$ cat src/rtl/boot_pkg.sv
// Shared types and constants for the UART boot loader.
package boot_pkg;

  // Frame-level states of the loader.
  typedef enum logic [2:0] {
    IDLE,
    LEN0,
    LEN1,
    DATA,
    CSUM,
    DONE,
    ERR
  } boot_state_t;

  localparam logic [7:0] BOOT_MAGIC    = 8'hA5;
  localparam logic [1:0] HTRANS_IDLE   = 2'b00;
  localparam logic [1:0] HTRANS_NONSEQ = 2'b10;
  localparam logic [2:0] HSIZE_WORD    = 3'b010;

  // Byte address of word idx, wrapping at 32 bits.
  function automatic logic [31:0] word_addr(input logic [31:0] base, input logic [15:0] idx);
    return base + {14'd0, idx, 2'b00};
  endfunction

endpackage

$ cat src/rtl/uart_boot_loader_uart_rx.sv
// 8N1 UART receiver: 2-flop synchronizer, mid-bit sampling, start glitch rejection.
module uart_rx #(
  parameter int CLKS_PER_BIT = 868
) (
  input  logic       clk,
  input  logic       reset,
  input  logic       rx_i,
  output logic [7:0] rx_data,
  output logic       rx_valid,
  output logic       rx_frame_err
);

  localparam int CW = $clog2(CLKS_PER_BIT);
  localparam logic [CW-1:0] HALF = CW'(CLKS_PER_BIT / 2 - 1);
  localparam logic [CW-1:0] FULL = CW'(CLKS_PER_BIT - 1);

  typedef enum logic [1:0] {RX_IDLE, RX_START, RX_DATA, RX_STOP} rx_state_t;

  rx_state_t     state_q;
  logic          sync1_q, sync2_q, prev_q;
  logic [CW-1:0] cnt_q;
  logic [2:0]    bit_q;
  logic [7:0]    shift_q;

  // Synchronize the line, time the bits and shift in LSB first.
  always_ff @(posedge clk) begin
    if (reset) begin
      sync1_q      <= 1'b1;
      sync2_q      <= 1'b1;
      prev_q       <= 1'b1;
      state_q      <= RX_IDLE;
      cnt_q        <= '0;
      bit_q        <= '0;
      shift_q      <= '0;
      rx_data      <= '0;
      rx_valid     <= 1'b0;
      rx_frame_err <= 1'b0;
    end else begin
      sync1_q      <= rx_i;
      sync2_q      <= sync1_q;
      prev_q       <= sync2_q;
      rx_valid     <= 1'b0;
      rx_frame_err <= 1'b0;
      case (state_q)
        RX_IDLE: begin
          if (prev_q && !sync2_q) begin
            state_q <= RX_START;
            cnt_q   <= '0;
          end
        end
        RX_START: begin
          if (cnt_q == HALF) begin
            cnt_q <= '0;
            bit_q <= '0;
            // A start bit that is high again at mid-bit was only a glitch.
            state_q <= sync2_q ? RX_IDLE : RX_DATA;
          end else begin
            cnt_q <= cnt_q + CW'(1);
          end
        end
        RX_DATA: begin
          if (cnt_q == FULL) begin
            cnt_q   <= '0;
            shift_q <= {sync2_q, shift_q[7:1]};
            if (bit_q == 3'd7) state_q <= RX_STOP;
            else               bit_q   <= bit_q + 3'd1;
          end else begin
            cnt_q <= cnt_q + CW'(1);
          end
        end
        default: begin
          if (cnt_q == FULL) begin
            cnt_q   <= '0;
            state_q <= RX_IDLE;
            if (sync2_q) begin
              rx_data  <= shift_q;
              rx_valid <= 1'b1;
            end else begin
              rx_frame_err <= 1'b1;
            end
          end else begin
            cnt_q <= cnt_q + CW'(1);
          end
        end
      endcase
    end
  end

endmodule

$ cat src/rtl/uart_boot_loader.sv
// Loads a UART program image into RAM over AHB-Lite and releases the CPU once verified.
module uart_boot_loader
  import boot_pkg::*;
#(
  parameter int          CLKS_PER_BIT = 868,
  parameter logic [31:0] BASE_ADDR    = 32'h0000_0000,
  parameter int          MAX_WORDS    = 4096
) (
  input  logic        clk,
  input  logic        reset,
  input  logic        uart_rx,
  output logic [31:0] haddr,
  output logic [1:0]  htrans,
  output logic        hwrite,
  output logic [2:0]  hsize,
  output logic [31:0] hwdata,
  input  logic        hready,
  input  logic        hresp,
  output logic        cpu_hold,
  output logic        done,
  output logic        err,
  output logic [15:0] words_written,
  output boot_state_t dbg_state
);

  logic [7:0] rx_data;
  logic       rx_valid, rx_frame_err;

  uart_rx #(.CLKS_PER_BIT(CLKS_PER_BIT)) u_rx (
    .clk         (clk),
    .reset       (reset),
    .rx_i        (uart_rx),
    .rx_data     (rx_data),
    .rx_valid    (rx_valid),
    .rx_frame_err(rx_frame_err)
  );

  boot_state_t state_q;
  logic [15:0] len_q, word_idx_q, ww_q;
  logic [1:0]  byte_cnt_q;
  logic [31:0] word_q, buf_q, haddr_q, hwdata_q;
  logic [7:0]  csum_q;
  logic        csum_ok_q, aph_q, dph_q, hwrite_q, done_q, err_q, cpu_hold_q;
  logic [1:0]  htrans_q;

  // AHB handshake: a phase (address or data) completes only on a cycle with
  // hready=1; until then every bus output holds its value. aph_q/dph_q mark an
  // address or data phase in progress; hresp is only looked at as a data phase completes.
  logic        wr_done, bus_err, busy, live;
  logic [15:0] len_d;
  logic [31:0] word_d;
  assign wr_done = dph_q & hready;
  assign bus_err = wr_done & hresp;
  assign busy    = aph_q | (dph_q & ~hready);
  assign live    = (state_q != DONE) && (state_q != ERR);
  assign len_d   = {rx_data, len_q[7:0]};
  assign word_d  = {rx_data, word_q[31:8]};

  // Frame FSM, word assembler and single-outstanding AHB write engine.
  always_ff @(posedge clk) begin
    if (reset) begin
      state_q    <= IDLE;
      len_q      <= '0;
      word_idx_q <= '0;
      byte_cnt_q <= '0;
      word_q     <= '0;
      csum_q     <= '0;
      csum_ok_q  <= 1'b0;
      buf_q      <= '0;
      aph_q      <= 1'b0;
      dph_q      <= 1'b0;
      haddr_q    <= '0;
      htrans_q   <= HTRANS_IDLE;
      hwrite_q   <= 1'b0;
      hwdata_q   <= '0;
      done_q     <= 1'b0;
      err_q      <= 1'b0;
      cpu_hold_q <= 1'b1;
      ww_q       <= '0;
    end else begin
      if (wr_done) begin
        dph_q <= 1'b0;
        if (!hresp) ww_q <= ww_q + 16'd1;
      end
      if (aph_q && hready) begin
        aph_q    <= 1'b0;
        dph_q    <= 1'b1;
        htrans_q <= HTRANS_IDLE;
        hwrite_q <= 1'b0;
        hwdata_q <= buf_q;
      end

      if (live && (bus_err || rx_frame_err)) begin
        state_q <= ERR;
        err_q   <= 1'b1;
      end else begin
        case (state_q)
          IDLE: if (rx_valid && rx_data == BOOT_MAGIC) state_q <= LEN0;
          LEN0: if (rx_valid) begin
            len_q[7:0] <= rx_data;
            state_q    <= LEN1;
          end
          LEN1: if (rx_valid) begin
            len_q      <= len_d;
            byte_cnt_q <= '0;
            word_idx_q <= '0;
            csum_q     <= '0;
            csum_ok_q  <= 1'b0;
            if (len_d == 16'd0) begin
              state_q <= CSUM;
            end else if ({1'b0, len_d} > 17'(MAX_WORDS)) begin
              state_q <= ERR;
              err_q   <= 1'b1;
            end else begin
              state_q <= DATA;
            end
          end
          DATA: if (rx_valid) begin
            csum_q     <= csum_q ^ rx_data;
            word_q     <= word_d;
            byte_cnt_q <= byte_cnt_q + 2'd1;
            if (byte_cnt_q == 2'd3) begin
              if (busy) begin
                // Holding buffer still owned by the previous write: overflow.
                state_q <= ERR;
                err_q   <= 1'b1;
              end else begin
                aph_q      <= 1'b1;
                htrans_q   <= HTRANS_NONSEQ;
                hwrite_q   <= 1'b1;
                haddr_q    <= word_addr(BASE_ADDR, word_idx_q);
                buf_q      <= word_d;
                word_idx_q <= word_idx_q + 16'd1;
                if (word_idx_q + 16'd1 == len_q) state_q <= CSUM;
              end
            end
          end
          CSUM: begin
            if (!csum_ok_q) begin
              if (rx_valid) begin
                if (rx_data != csum_q) begin
                  state_q <= ERR;
                  err_q   <= 1'b1;
                end else if (!busy) begin
                  state_q    <= DONE;
                  done_q     <= 1'b1;
                  cpu_hold_q <= 1'b0;
                end else begin
                  csum_ok_q <= 1'b1;
                end
              end
            end else if (!busy) begin
              state_q    <= DONE;
              done_q     <= 1'b1;
              cpu_hold_q <= 1'b0;
            end
          end
          default: ;
        endcase
      end
    end
  end

  assign haddr         = haddr_q;
  assign htrans        = htrans_q;
  assign hwrite        = hwrite_q;
  assign hsize         = HSIZE_WORD;
  assign hwdata        = hwdata_q;
  assign cpu_hold      = cpu_hold_q;
  assign done          = done_q;
  assign err           = err_q;
  assign words_written = ww_q;
  assign dbg_state     = state_q;

endmodule

$ cat config.mk
export PLATFORM = ihp-sg13g2
export DESIGN_NAME = uart_boot_loader
export DESIGN_NICKNAME = d
export VERILOG_FILES = /design/src/rtl/boot_pkg.sv /design/src/rtl/uart_boot_loader_uart_rx.sv /design/src/rtl/uart_boot_loader.sv
export SDC_FILE = /design/constraint.sdc
export NUM_CORES = 1
export LEC_CHECK = 0
export BUFFER_PORTS_ARGS = -buffer_cell sg13g2_buf_2
export CORE_MARGIN = 25
export CORE_UTILIZATION = 55
export DETAILED_ROUTE_END_ITERATION = 16
export GPL_ROUTABILITY_DRIVEN = 0
export PLACE_DENSITY_LB_ADDON = 0.1
export SLEW_MARGIN = 25
export SYNTH_ARGS = -nofsm -noshare
export SYNTH_HDL_FRONTEND = slang
export SYNTH_SLANG_ARGS = --single-unit
$ cat constraint.sdc
create_clock -name clk -period 2.4 [get_ports clk]
set_clock_uncertainty 0.1 [all_clocks]
set_input_delay 0.12 -clock clk [delete_from_list [all_inputs] [get_ports clk]]
set_output_delay 0.12 -clock clk [all_outputs]
set_load 0.01 [all_outputs]
# ---- Word-level counts from Yosys, hierarchy flattened
# Cells that the tools add are included.
# Widths: inputs -> output; s select.
dict set report op_classes {
  n_lt_le_gt_ge 1
  reduce_logical 38
  mux 90
  n_eq_ne 42
  n_addsub 5
  bitwise_logic 12
}
# op n
set ops {}
lappend ops {{$mux 16} 4}
lappend ops {{$mux 3} 17}
lappend ops {{$mux 1} 39}
lappend ops {{$add 16x1->16 const B} 2}
lappend ops {{$pmux 16 s2} 1}
lappend ops {{$pmux 8 s2} 2}
lappend ops {{$mux 10} 3}
lappend ops {{$ne 3x3->1 const B} 10}
lappend ops {{$mux 2} 14}
lappend ops {{$mux 8} 3}
lappend ops {{$pmux 10 s2} 1}
lappend ops {{$eq 16x16->1} 1}
lappend ops {{$gt 16x13->1 const B} 1}
lappend ops {{$logic_not 16->1} 1}
lappend ops {{$reduce_and 4->1} 4}
lappend ops {{$reduce_and 8->1} 2}
lappend ops {{$ne 3x2->1 const B} 5}
lappend ops {{$pmux 3 s5} 1}
lappend ops {{$ne 2x1->1 const B} 7}
lappend ops {{$reduce_and 3->1} 4}
lappend ops {{$add 10x1->10 const B} 1}
lappend ops {{$eq 10x10->1 const B} 1}
lappend ops {{$eq 10x9->1 const B} 1}
lappend ops {{$ne 2x2->1 const B} 5}
lappend ops {{37 further kinds} 58}
dict set report word_totals {
  out_inout_bits 92
  ff_bits 218
}

# ---- Logic depth before layout (Yosys ltp)
# Gate-level depths: netlist of the first run.
dict set report logic_depth {
  depth_word 9
  depth_mapped 11
  depth_no_buf 7
}

# ---- Hierarchy
# From an unflattened synthesis of the first run, not the netlist that was laid out.
dict set report unflattened {
  hier_cells 1177
  area_unflattened_um2 19172.2
}
# module cells_per_inst area_each_um2 n_inst
set modules_own_cells {}
lappend modules_own_cells {uart_boot_loader 1012 16020.7 1}
lappend modules_own_cells {uart_rx 165 3151.5 1}

# ---- Worst setup path before layout of the first run
# OpenSTA, ideal clock, no wires.
dict set report synth_timing {
  path_kind {reg2reg}
  startpoint {reg word_idx_q[8]}
  endpoint {reg state_q[2] (netlist: dbg_state[2])}
  arrival_time_ns 1.481
  path_slack_ns 0.697
  stages_incl_launch_ff 11
  setup_ns 0.122
  period_less_slack_ns 1.703
  path_cell_list {dfrbpq_1 > buf_16 > and4_1 > buf_8 > and4_1 > buf_1 > mux2_1 > nor4_2 > nand3_1 > o21ai_1 > mux2_1}
}
dict set report synth_via {
  elab_chain_cells 4
}
# element line
set synth_lines {}
lappend synth_lines {{start: declaration} uart_boot_loader.sv:39} ;# logic [15:0] len_q, word_idx_q, ww_q;
lappend synth_lines {{start signal: assignment} uart_boot_loader.sv:133} ;# word_idx_q <= word_idx_q + 16'd1;
lappend synth_lines {{$add 16x1->16} uart_boot_loader.sv:134} ;# if (word_idx_q + 16'd1 == len_q) state_q <= CSUM;
lappend synth_lines {{$eq 16x16->1} uart_boot_loader.sv:134}
lappend synth_lines {{$ne 4x4->1 (no line)} n/a}
lappend synth_lines {{$reduce_and 8->1 (no line)} n/a}
lappend synth_lines {{end signal: assignment} uart_boot_loader.sv:134}
lappend synth_lines {{end signal: assignment} uart_boot_loader.sv:142} ;# state_q <= ERR;
lappend synth_lines {{end signal: assignment} uart_boot_loader.sv:145} ;# state_q <= DONE;
lappend synth_lines {{end: declaration} uart_boot_loader.sv:38} ;# boot_state_t state_q;
# Every way passes these cells.
# A chain may end at the register's enable or synchronous reset.

# ---- Worst setup path in the final report of the first run
dict set report layout_timing {
  startpoint {reg word_idx_q[0]}
  endpoint {reg state_q[2] (netlist: dbg_state[2])}
}
# Same word-level chain as after synthesis.

==> impl_metrics.py, run 1 <==
metrics = {
    "synthesis": {
        "ys_ff_latch": 210,
        "avgSynthCellArea_um2": 15.9,
        "synthCells": 1218,
        "synth_most_common_cell": "nand2_1",
        "yosys_warnings": 1,
        "synth.largest_area_cell": "dfrbpq_1",
        "netlist_top_cells_count": "nand2_1 (293), dfrbpq_1 (210), a21oi_1 (183), buf_1 (79), nor2_1 (72)",
        "seq_area_frac_synth_pct": 53.1,
        "ys_types": 37,
        "synth_area_leaders": "dfrbpq_1 (53%), nand2_1 (11%), a21oi_1 (8.6%), buf_1 (3.0%), nor2_1 (2.7%)",
        "synth_area_mm2": 0.0194,
        "synthFlopType": "dfrbpq_1",
        "synth_top_area_share_pct": 53.1,
    },
    "finish": {
        "drive_gt1_share_pct": 8.05,
        "finalNetCount": 1545,
        "utilization_pct": 65.8,
        "area_growth_pct": 17.6,
        "num_antenna_cells": 0,
        "fillers": 1754,
    },
    "timing": {
        "relSlewSlack_pct": 78.6,
        "timing.final.crit_share_pct": 82.6,
        "final.setup.tns_ns": 0,
        "drv_slew": 0,
        "whs_ns": 0.178,
        "setup-violations-final": 0,
        "tightestPinTransition_ns": 0.537,
        "rsz0062_at_grt": "no",
        "final-hold-violation-count": 0,
        "drv_fanout": 0,
        "fmax_mhz": 504,
        "period_minus_slack_ns": 1.98,
    },
    "power_and_ir_drop": {
        "p_leak_uw": 0.842,
        "peakVddDrop_v": 0.0184,
        "power_density_mw_per_mm2": 353,
    },
    "floorplan": {
        "core.rowCount": 49,
        "fp.coreArea_mm2": 0.0346,
        "start_util_pct": 56.0,
        "die-area_mm2": 0.0565,
        "boundaryPins": 97,
        "dieHeight_um": 238,
        "die_x_um": 238,
        "nWellTaps": 0,
    },
    "worst_hold_path": {
        "hold_depth": 1,
        "hold_class": "flop to flop",
        "hp-start": "htrans[0]",
        "min_to": "htrans[0]",
    },
    "clock_network": {
        "cts_tree": "built",
        "cts_inserted_buffers": 32,
        "root_buffer": "buf_8",
        "clock_latency_ns": 0.30,
        "cts_buffer_depth": 3,
        "htree_levels": 2,
        "cts.reportedPaths.clkPinSlew_ns": 0.03,
        "cts.sinks": 210,
        "cts_resized": 0,
    },
    "critical_path": {
        "r2r_slack_ns": 0.42,
        "reg2reg_depth": 8,
        "start_kind": "flop",
        "timing.rr.start": "word_idx_q[0]",
        "crit_type": "flop to flop",
        "critPathMaxStageDelay_ns": 0.27,
        "end_kind": "flop",
        "arrival_ns": 2.07,
        "r2r_end": "dbg_state[2]",
        "crit_path_top_delay_cell": "nor4_1",
        "cp_cell_sequence": "buf_1 -> nand3_1 -> nor4_1 -> mux2_1 -> nor4_2 -> nand3_1 -> o21ai_1 -> mux2_1",
        "path_max_fanout": 7,
        "required_ns": 2.49,
    },
    "global_route": {
        "first_global_vias": 8809,
        "grt_pass1_wl_mm": 54.6,
        "gr-usage-all-layers_pct": 7.77,
        "grt_overflow_total": 0,
        "grt_antenna_before_repair": 0,
        "grt_max_degree": 9,
    },
    "drt": {
        "dr.first_iter.drc_count": 396,
        "vias": 8489,
        "wl_metal2_mm": 17.9,
        "drc_errors": 0,
        "metal4_length_um": 656,
        "ant_nets": 0,
        "dr_wl_metal3_mm": 14.8,
        "routedWlPerCell_um": 21.7,
        "drt_first_pass_iters": 5,
        "postRouteWirelength_mm": 33.4,
        "vias_per_cell": 5.51,
    },
    "place": {
        "portBuffers": 77,
        "dp_hpwl_mm": 25.9,
    },
    "outcome": {
        "status": "completed",
    },
    "flow_run": {
        "cap_violations": 0,
    },
}
## stage by stage
step | instance area, um2 | power [uW] | std cells | setup slack [ns]
floorplan | 21000 | 5110 | 1445 | 0.697
global placement | 21300 | 5180 | 1502 | 0.537
detailed placement | 21300 | 5180 | 1502 | 0.462
CTS | 22800 | 8070 | 1540 | 0.429
global route | 22800 | 8260 | 1540 | 0.247
finish | 22800 | 8040 | 1540 | 0.417
## report_power, final
group / internal (uW) / total, uW / switching (uW)
sequential: 4780 / 4800 / 22.4
clock: 1900 / 2890 / 991
combinational: 113 / 355 / 241
total: 6790 / 8040 / 1250
## area by class of cell
type	instances	area (um2)	share of cell area (%)
sequential	210	10300	45.2
multi-input combinational	857	7700	33.8
tie	229	1660	7.30
timing repair buffer	187	1560	6.85
clock buffer	34	1430	6.29
inverter	23	125	0.550
## routing by layer
metal   global-route usage [%]  share of wire [%]  up-vias
Metal1                       -                  -     4592
Metal2                    19.2                 54     3758
Metal3                    12.5                 44      139
Metal4                       0                2.0        0
Metal5                       0                  0        -
## sequential cells by signal (all words and copies together) (netlist names), 10 cells and up
name           flops
haddr             16
u_rx.cnt_q        10
word_idx_q        16
word_q            24
buf_q             32
hwdata            32
words_written     16
len_q             16
## critical path, delay by kind of cell (launching register included)
kind                   cells  cell delay (ns)
and+or+nand+nor            4             0.82
AOI/OAI and AO/OA          1             0.17
muxes                      2             0.42
buffers and inverters      1             0.12
DFF                        1             0.23
## layout by cell type, fill, tap and decap left out, drive strengths merged, types with 23 or more instances in the layout
cell type	instances
nand2	294
dfrbpq	210
tiehi	211
o21ai	50
buf	217
nand2b	38
nor2	74
nand3	23
a21oi	184
xnor2	23
inv	23
## cell families after synthesis
group | after synthesis | synth area share, %
simple gates | 546 | 23.3
compound gates | 259 | 12.5
flops | 210 | 53.1
buf+inv | 149 | 6.99
xor+xnor | 44 | 3.30
mux | 8 | 0.750
other cells | 2 | 0.0750
## worst max-delay path by stage
stage | startpoint | end | slack [ns] | cells past startpoint
floorplan | word_idx_q[8] | dbg_state[2] | 0.70 | 10
global placement | word_idx_q[0] | dbg_state[2] | 0.54 | 8
detailed placement | word_idx_q[0] | dbg_state[2] | 0.46 | 8
CTS | word_idx_q[0] | dbg_state[2] | 0.43 | 8
global route | word_idx_q[0] | dbg_state[2] | 0.25 | 8
finish | word_idx_q[0] | dbg_state[2] | 0.42 | 8
## repair_timing
action / in CTS / in global routing
hold buffers: 4 / 0
hold endpoints to repair: 6 / 0
setup buffers: 0 / 0
setup endpoints to repair: 0 / 0
(Power assumes the default switching activity.)
==> inputs of run 2 (changes only) <==
--- a/config.mk
+++ b/config.mk
@@ -7,7 +7,7 @@
 export LEC_CHECK = 0
 export BUFFER_PORTS_ARGS = -buffer_cell sg13g2_buf_2
 export CORE_MARGIN = 25
-export CORE_UTILIZATION = 55
+export CORE_UTILIZATION = 54
 export DETAILED_ROUTE_END_ITERATION = 16
 export GPL_ROUTABILITY_DRIVEN = 0
 export PLACE_DENSITY_LB_ADDON = 0.1
==> constraint.sdc (replaced) <==
create_clock -name clk -period 1.7 [get_ports clk]
set_clock_uncertainty 0.1 [all_clocks]
set_input_delay 0.085 -clock clk [delete_from_list [all_inputs] [get_ports clk]]
set_output_delay 0.085 -clock clk [all_outputs]
set_load 0.01 [all_outputs]
==> run 2 against run 1 <==
  * Flip-flop and latch count did not move
  * Critical path depth fell by 1
  * Sequential share of layout area fell by 0.65 points
  * Global-route usage rose by 0.080 points
  * Setup slack got worse by 0.37 ns
  * Count of clock-buffer cells in the layout did not move
  * Die area rose by 1.5%
  * Core utilization rose by 0.34 points
==> impl_metrics.py, run 2 (synthesis gave the netlist of run 1 again) <==
metrics = {
    "outcome": {
        "status": "completed",
    },
    "flow_run": {
        "cap_violations": 0,
    },
    "timing": {
        "drv_fanout": 0,
        "timing.final.crit_share_pct": 97.0,
        "final.setup.tns_ns": 0,
        "final-hold-violation-count": 0,
        "setup_ws_ns": 0.0503,
        "tightestPinTransition_ns": 0.296,
        "fmax_mhz": 606,
        "period_minus_slack_ns": 1.65,
        "drv_slew": 0,
        "rsz0062_at_grt": "yes",
        "relSlewSlack_pct": 88.2,
        "setup-violations-final": 0,
    },
    "floorplan": {
        "nWellTaps": 0,
        "die-area_mm2": 0.0573,
        "boundaryPins": 97,
        "start_util_pct": 55.4,
        "core.rowCount": 49,
        "die_x_um": 239,
        "dieHeight_um": 239,
        "fp.coreArea_mm2": 0.0349,
    },
    "clock_network": {
        "clock_latency_ns": 0.31,
        "cts_buffer_depth": 3,
        "cts_inserted_buffers": 32,
        "cts.reportedPaths.clkPinSlew_ns": 0.03,
        "root_buffer": "buf_8",
        "htree_levels": 2,
        "cts.sinks": 210,
        "cts_tree": "built",
    },
    "global_route": {
        "grt_pass1_wl_mm": 55.6,
        "grt_overflow_total": 0,
        "gr-usage-all-layers_pct": 7.85,
        "first_global_vias": 8854,
        "grt_antenna_before_repair": 0,
        "grt_max_degree": 9,
    },
    "worst_hold_path": {
        "hold_class": "primary input to flop",
    },
    "place": {
        "pre_cts_slack_ns": 0.0126,
        "place_area_mm2": 0.0216,
        "dp_hpwl_mm": 26.5,
        "portBuffers": 77,
    },
    "critical_path": {
        "crit_type": "flop to flop",
        "end_kind": "flop",
        "start_kind": "flop",
        "required_ns": 1.78,
        "path_max_fanout": 2,
        "arrival_ns": 1.73,
    },
    "finish": {
        "final_cell_mix": "nand2_1 (293), tiehi (211), dfrbpq_1 (205), a21oi_1 (182), buf_1 (127)",
        "finalNetCount": 1583,
        "fillers": 1757,
        "num_antenna_cells": 0,
        "drive_gt1_share_pct": 9.38,
        "utilization_pct": 66.2,
        "final_cell_area_mm2": 0.0231,
        "area_growth_pct": 19.4,
        "final_common_cell": "nand2_1",
    },
    "drt": {
        "drc_errors": 0,
        "vias_per_cell": 5.42,
        "postRouteWirelength_mm": 34.2,
        "routedWlPerCell_um": 21.7,
        "ant_nets": 0,
        "vias": 8560,
        "drt_first_pass_iters": 4,
        "dr.first_iter.drc_count": 372,
    },
    "power_and_ir_drop": {
        "p_total_uw": 11400,
        "p_leak_uw": 0.849,
        "power_density_mw_per_mm2": 492,
        "peakVddDrop_v": 0.00766,
    },
}
[run 2: cell count changes in the layout (fill, tap and decap cells not counted), moves of 2 or more]
cell      delta
buf_1       +25
buf_2       +10
dfrbpq_1     -5
dfrbpq_2     +5
buf_4        +3
and4_1       -2
and4_2       +2
[run 2: final cells by class]
class | count | area [um2] | area share [%]
Timing Repair Buffer | 225 | 1880 | 8.15
Inverter | 23 | 125 | 0.541
Clock buffer | 34 | 1430 | 6.20
Multi-Input combinational cell | 857 | 7720 | 33.4
Tie cell | 229 | 1660 | 7.19
Sequential cell | 210 | 10300 | 44.5
[run 2: metrics by stage]
stage | hold WS, ns | instances
global route | 0.0228 | 1578
finish | 0.0342 | 1578
detailed placement | 0.153 | 1540
floorplan | 0.0902 | 1445
CTS | 0.0200 | 1577
global placement | 0.153 | 1540
[run 2: timing repair]
item / in CTS / in global routing
setup buffers: 0 / 1
hold buffers: 3 / 0
resized for setup: 1 / 11
pin swaps: 0 / 8
hold endpoints to repair: 6 / 0
endpoints found under the setup margin: 1 / 54
[run 2: per-layer routing]
layer	vias up	global-route usage, %	wire length (um)
Metal5	-	0	49
Metal4	3	0	472
Metal3	112	12.6	15300
Metal2	3779	19.5	18400
Metal1	4666	-	-
[run 2: path summary, 6_finish.rpt]
kind / slack, ns / cells past startpoint / from / end
max: 0.05 / 7 / word_idx_q[3] / dbg_state[2]
min: 0.03 / 3 / reset / u_rx.cnt_q[9]
max reg2reg: 0.05 / 7 / word_idx_q[3] / dbg_state[2]
min reg2reg: 0.18 / 1 / u_rx.sync1_q / u_rx.sync2_q
[run 2: power breakdown]
group          switching [uW]  total [uW]  internal [uW]
logic                     356         524            168
registers                29.2        6770           6740
clock network            1400        4080           2680
total                    1790       11400           9590
[run 2: worst max-delay path, stage by stage, from the launching register on]
cell and delay (ns):
dfrbpq_1 0.19, nand4_1 0.21, nor4_2 0.18, mux2_1 0.22, nor4_2 0.16, nand3_1 0.13, o21ai_1 0.16, mux2_1 0.19
==> inputs of run 3 (changes only) <==
--- a/config.mk
+++ b/config.mk
@@ -5,12 +5,14 @@
 export SDC_FILE = /design/constraint.sdc
 export NUM_CORES = 1
 export LEC_CHECK = 0
+export ABC_AREA = 0
 export BUFFER_PORTS_ARGS = -buffer_cell sg13g2_buf_2
 export CORE_MARGIN = 25
 export CORE_UTILIZATION = 54
 export DETAILED_ROUTE_END_ITERATION = 16
 export GPL_ROUTABILITY_DRIVEN = 0
 export PLACE_DENSITY_LB_ADDON = 0.1
+export RECOVER_POWER = 50
 export SLEW_MARGIN = 25
 export SYNTH_ARGS = -nofsm -noshare
 export SYNTH_HDL_FRONTEND = slang
==> run 3 against run 2 <==
  * Hold slack better by 0.090 ns
  * Combinational power down 1%
  * Flip-flop and latch count unchanged
  * Sequential share of layout area up 0.27 points
  * Critical path depth unchanged
  * Core utilization down 0.40 points
==> impl_metrics.py, run 3 (synthesis gave the netlist of run 1 again) <==
metrics = {
    "drt": {
        "vias_per_cell": 5.42,
        "dr_wl_metal3_mm": 15.3,
        "dr.first_iter.drc_count": 387,
        "routedWlPerCell_um": 21.6,
        "drc_errors": 0,
        "top_layer": "Metal4",
        "wl_metal2_mm": 18.3,
        "vias": 8545,
        "postRouteWirelength_mm": 34.1,
        "ant_nets": 0,
        "drt_first_pass_iters": 4,
        "metal4_length_um": 484,
    },
    "global_route": {
        "grt_antenna_before_repair": 0,
        "grt_overflow_total": 0,
        "grt_max_degree": 9,
        "gr-usage-all-layers_pct": 7.85,
        "first_global_vias": 8854,
        "grt_pass1_wl_mm": 55.6,
    },
    "timing": {
        "drv_slew": 0,
        "fmax_mhz": 609,
        "final-hold-violation-count": 0,
        "period_minus_slack_ns": 1.64,
        "tightestPinTransition_ns": 0.288,
        "rsz0062_at_grt": "yes",
        "whs_ns": 0.125,
        "relSlewSlack_pct": 88.5,
        "drv_fanout": 0,
        "timing.final.crit_share_pct": 96.6,
        "setup-violations-final": 0,
    },
    "finish": {
        "finalNetCount": 1583,
        "num_antenna_cells": 0,
        "area_growth_pct": 18.7,
        "final_common_cell": "nand2_1",
        "utilization_pct": 65.8,
        "final_cell_mix": "nand2_1 (293), tiehi (211), dfrbpq_1 (205), buf_1 (201), a21oi_1 (182)",
        "fillers": 1793,
        "drive_gt1_share_pct": 4.63,
    },
    "critical_path": {
        "arrival_ns": 1.72,
        "cp_num_cells": 7,
        "reg2reg_depth": 7,
        "critPathMaxStageDelay_ns": 0.22,
        "start_kind": "flop",
        "end_kind": "flop",
        "path_delay_family": "simple AND/OR/NAND/NOR gates",
        "cp_cell_sequence": "nand4_1 -> nor4_2 -> mux2_1 -> nor4_2 -> nand3_1 -> o21ai_1 -> mux2_1",
        "path_max_fanout": 2,
        "crit_path_top_delay_cell": "mux2_1",
        "required_ns": 1.78,
        "crit_type": "flop to flop",
        "cp_num_buf_inv": 0,
    },
    "clock_network": {
        "cts_tree": "built",
        "cts.reportedPaths.clkPinSlew_ns": 0.03,
        "htree_levels": 2,
        "cts_buffer_depth": 3,
        "cts_inserted_buffers": 32,
        "cts.sinks": 210,
        "clock_latency_ns": 0.31,
        "root_buffer": "buf_8",
    },
    "floorplan": {
        "start_util_pct": 55.4,
        "fp.coreArea_mm2": 0.0349,
        "die-area_mm2": 0.0573,
        "core.rowCount": 49,
        "boundaryPins": 97,
        "dieHeight_um": 239,
        "die_x_um": 239,
        "nWellTaps": 0,
    },
    "place": {
        "portBuffers": 77,
        "dp_hpwl_mm": 26.5,
    },
    "power_and_ir_drop": {
        "power_density_mw_per_mm2": 495,
        "peakVddDrop_v": 0.0101,
        "p_leak_uw": 0.847,
        "p_total_uw": 11400,
    },
    "outcome": {
        "status": "completed",
    },
    "flow_run": {
        "cap_violations": 0,
    },
    "worst_hold_path": {
        "hold_class": "primary input to flop",
        "hold_depth": 3,
    },
}
-- run 3: changes by cell type in the layout (fill, tap and decap cells not counted) --
| cell | delta |
|---|---|
| nor3_2 | -1 |
| nor3_1 | +1 |
| buf_1 | +74 |
| buf_2 | -74 |
-- run 3: power breakdown --
part	internal (uW)	switching (uW)
clock network	2680	1400
logic	164	355
registers	6740	29.2
-- run 3: what timing repair did --
item,CTS,global route
pin swaps,0,8
hold endpoints to repair,6,0
setup endpoints to repair,1,54
setup buffers,0,1
gates resized for setup,1,11
hold buffers,3,0
-- run 3: final cells by class --
class | instances | area, um2 | share of cell area, %
inverter | 23 | 125 | 0.545
multi-input combinational | 857 | 7710 | 33.6
tie | 229 | 1660 | 7.23
sequential | 210 | 10300 | 44.8
clock buffer | 34 | 1430 | 6.24
timing repair buffer | 225 | 1750 | 7.61
-- run 3: path summary, 6_finish.rpt --
path / start / end / slack [ns]
setup / recovery: word_idx_q[3] / dbg_state[2] / 0.06
hold / removal: reset / u_rx.cnt_q[9] / 0.12
setup reg to reg: word_idx_q[3] / dbg_state[2] / 0.06
hold reg to reg: htrans[0] / htrans[0] / 0.18
-- run 3: stage by stage --
stage | instances | setup WS (ns) | setup TNS, ns | area, um2
final | 1578 | 0.0582 | 0 | 23000
after global placement | 1540 | 0.0487 | 0 | 21600
after global routing | 1578 | -0.0841 | -0.153 | 23000
after CTS | 1577 | 0.0270 | 0 | 23100
after floorplan | 1445 | 0.00490 | 0 | 21000
after detailed placement | 1540 | 0.0126 | 0 | 21600
-- run 3: worst reg2reg max path, stage by stage (launching register included) --
cell and delay, ns:
dfrbpq_1 0.19, nand4_1 0.21, nor4_2 0.17, mux2_1 0.22, nor4_2 0.16, nand3_1 0.12, o21ai_1 0.16, mux2_1 0.19
-- run 3: per-layer routing --
layer | track usage, % | vias to the layer above
Metal5 | 0 | -
Metal4 | 0 | 0
Metal3 | 12.6 | 110
Metal2 | 19.5 | 3768
Metal1 | - | 4667
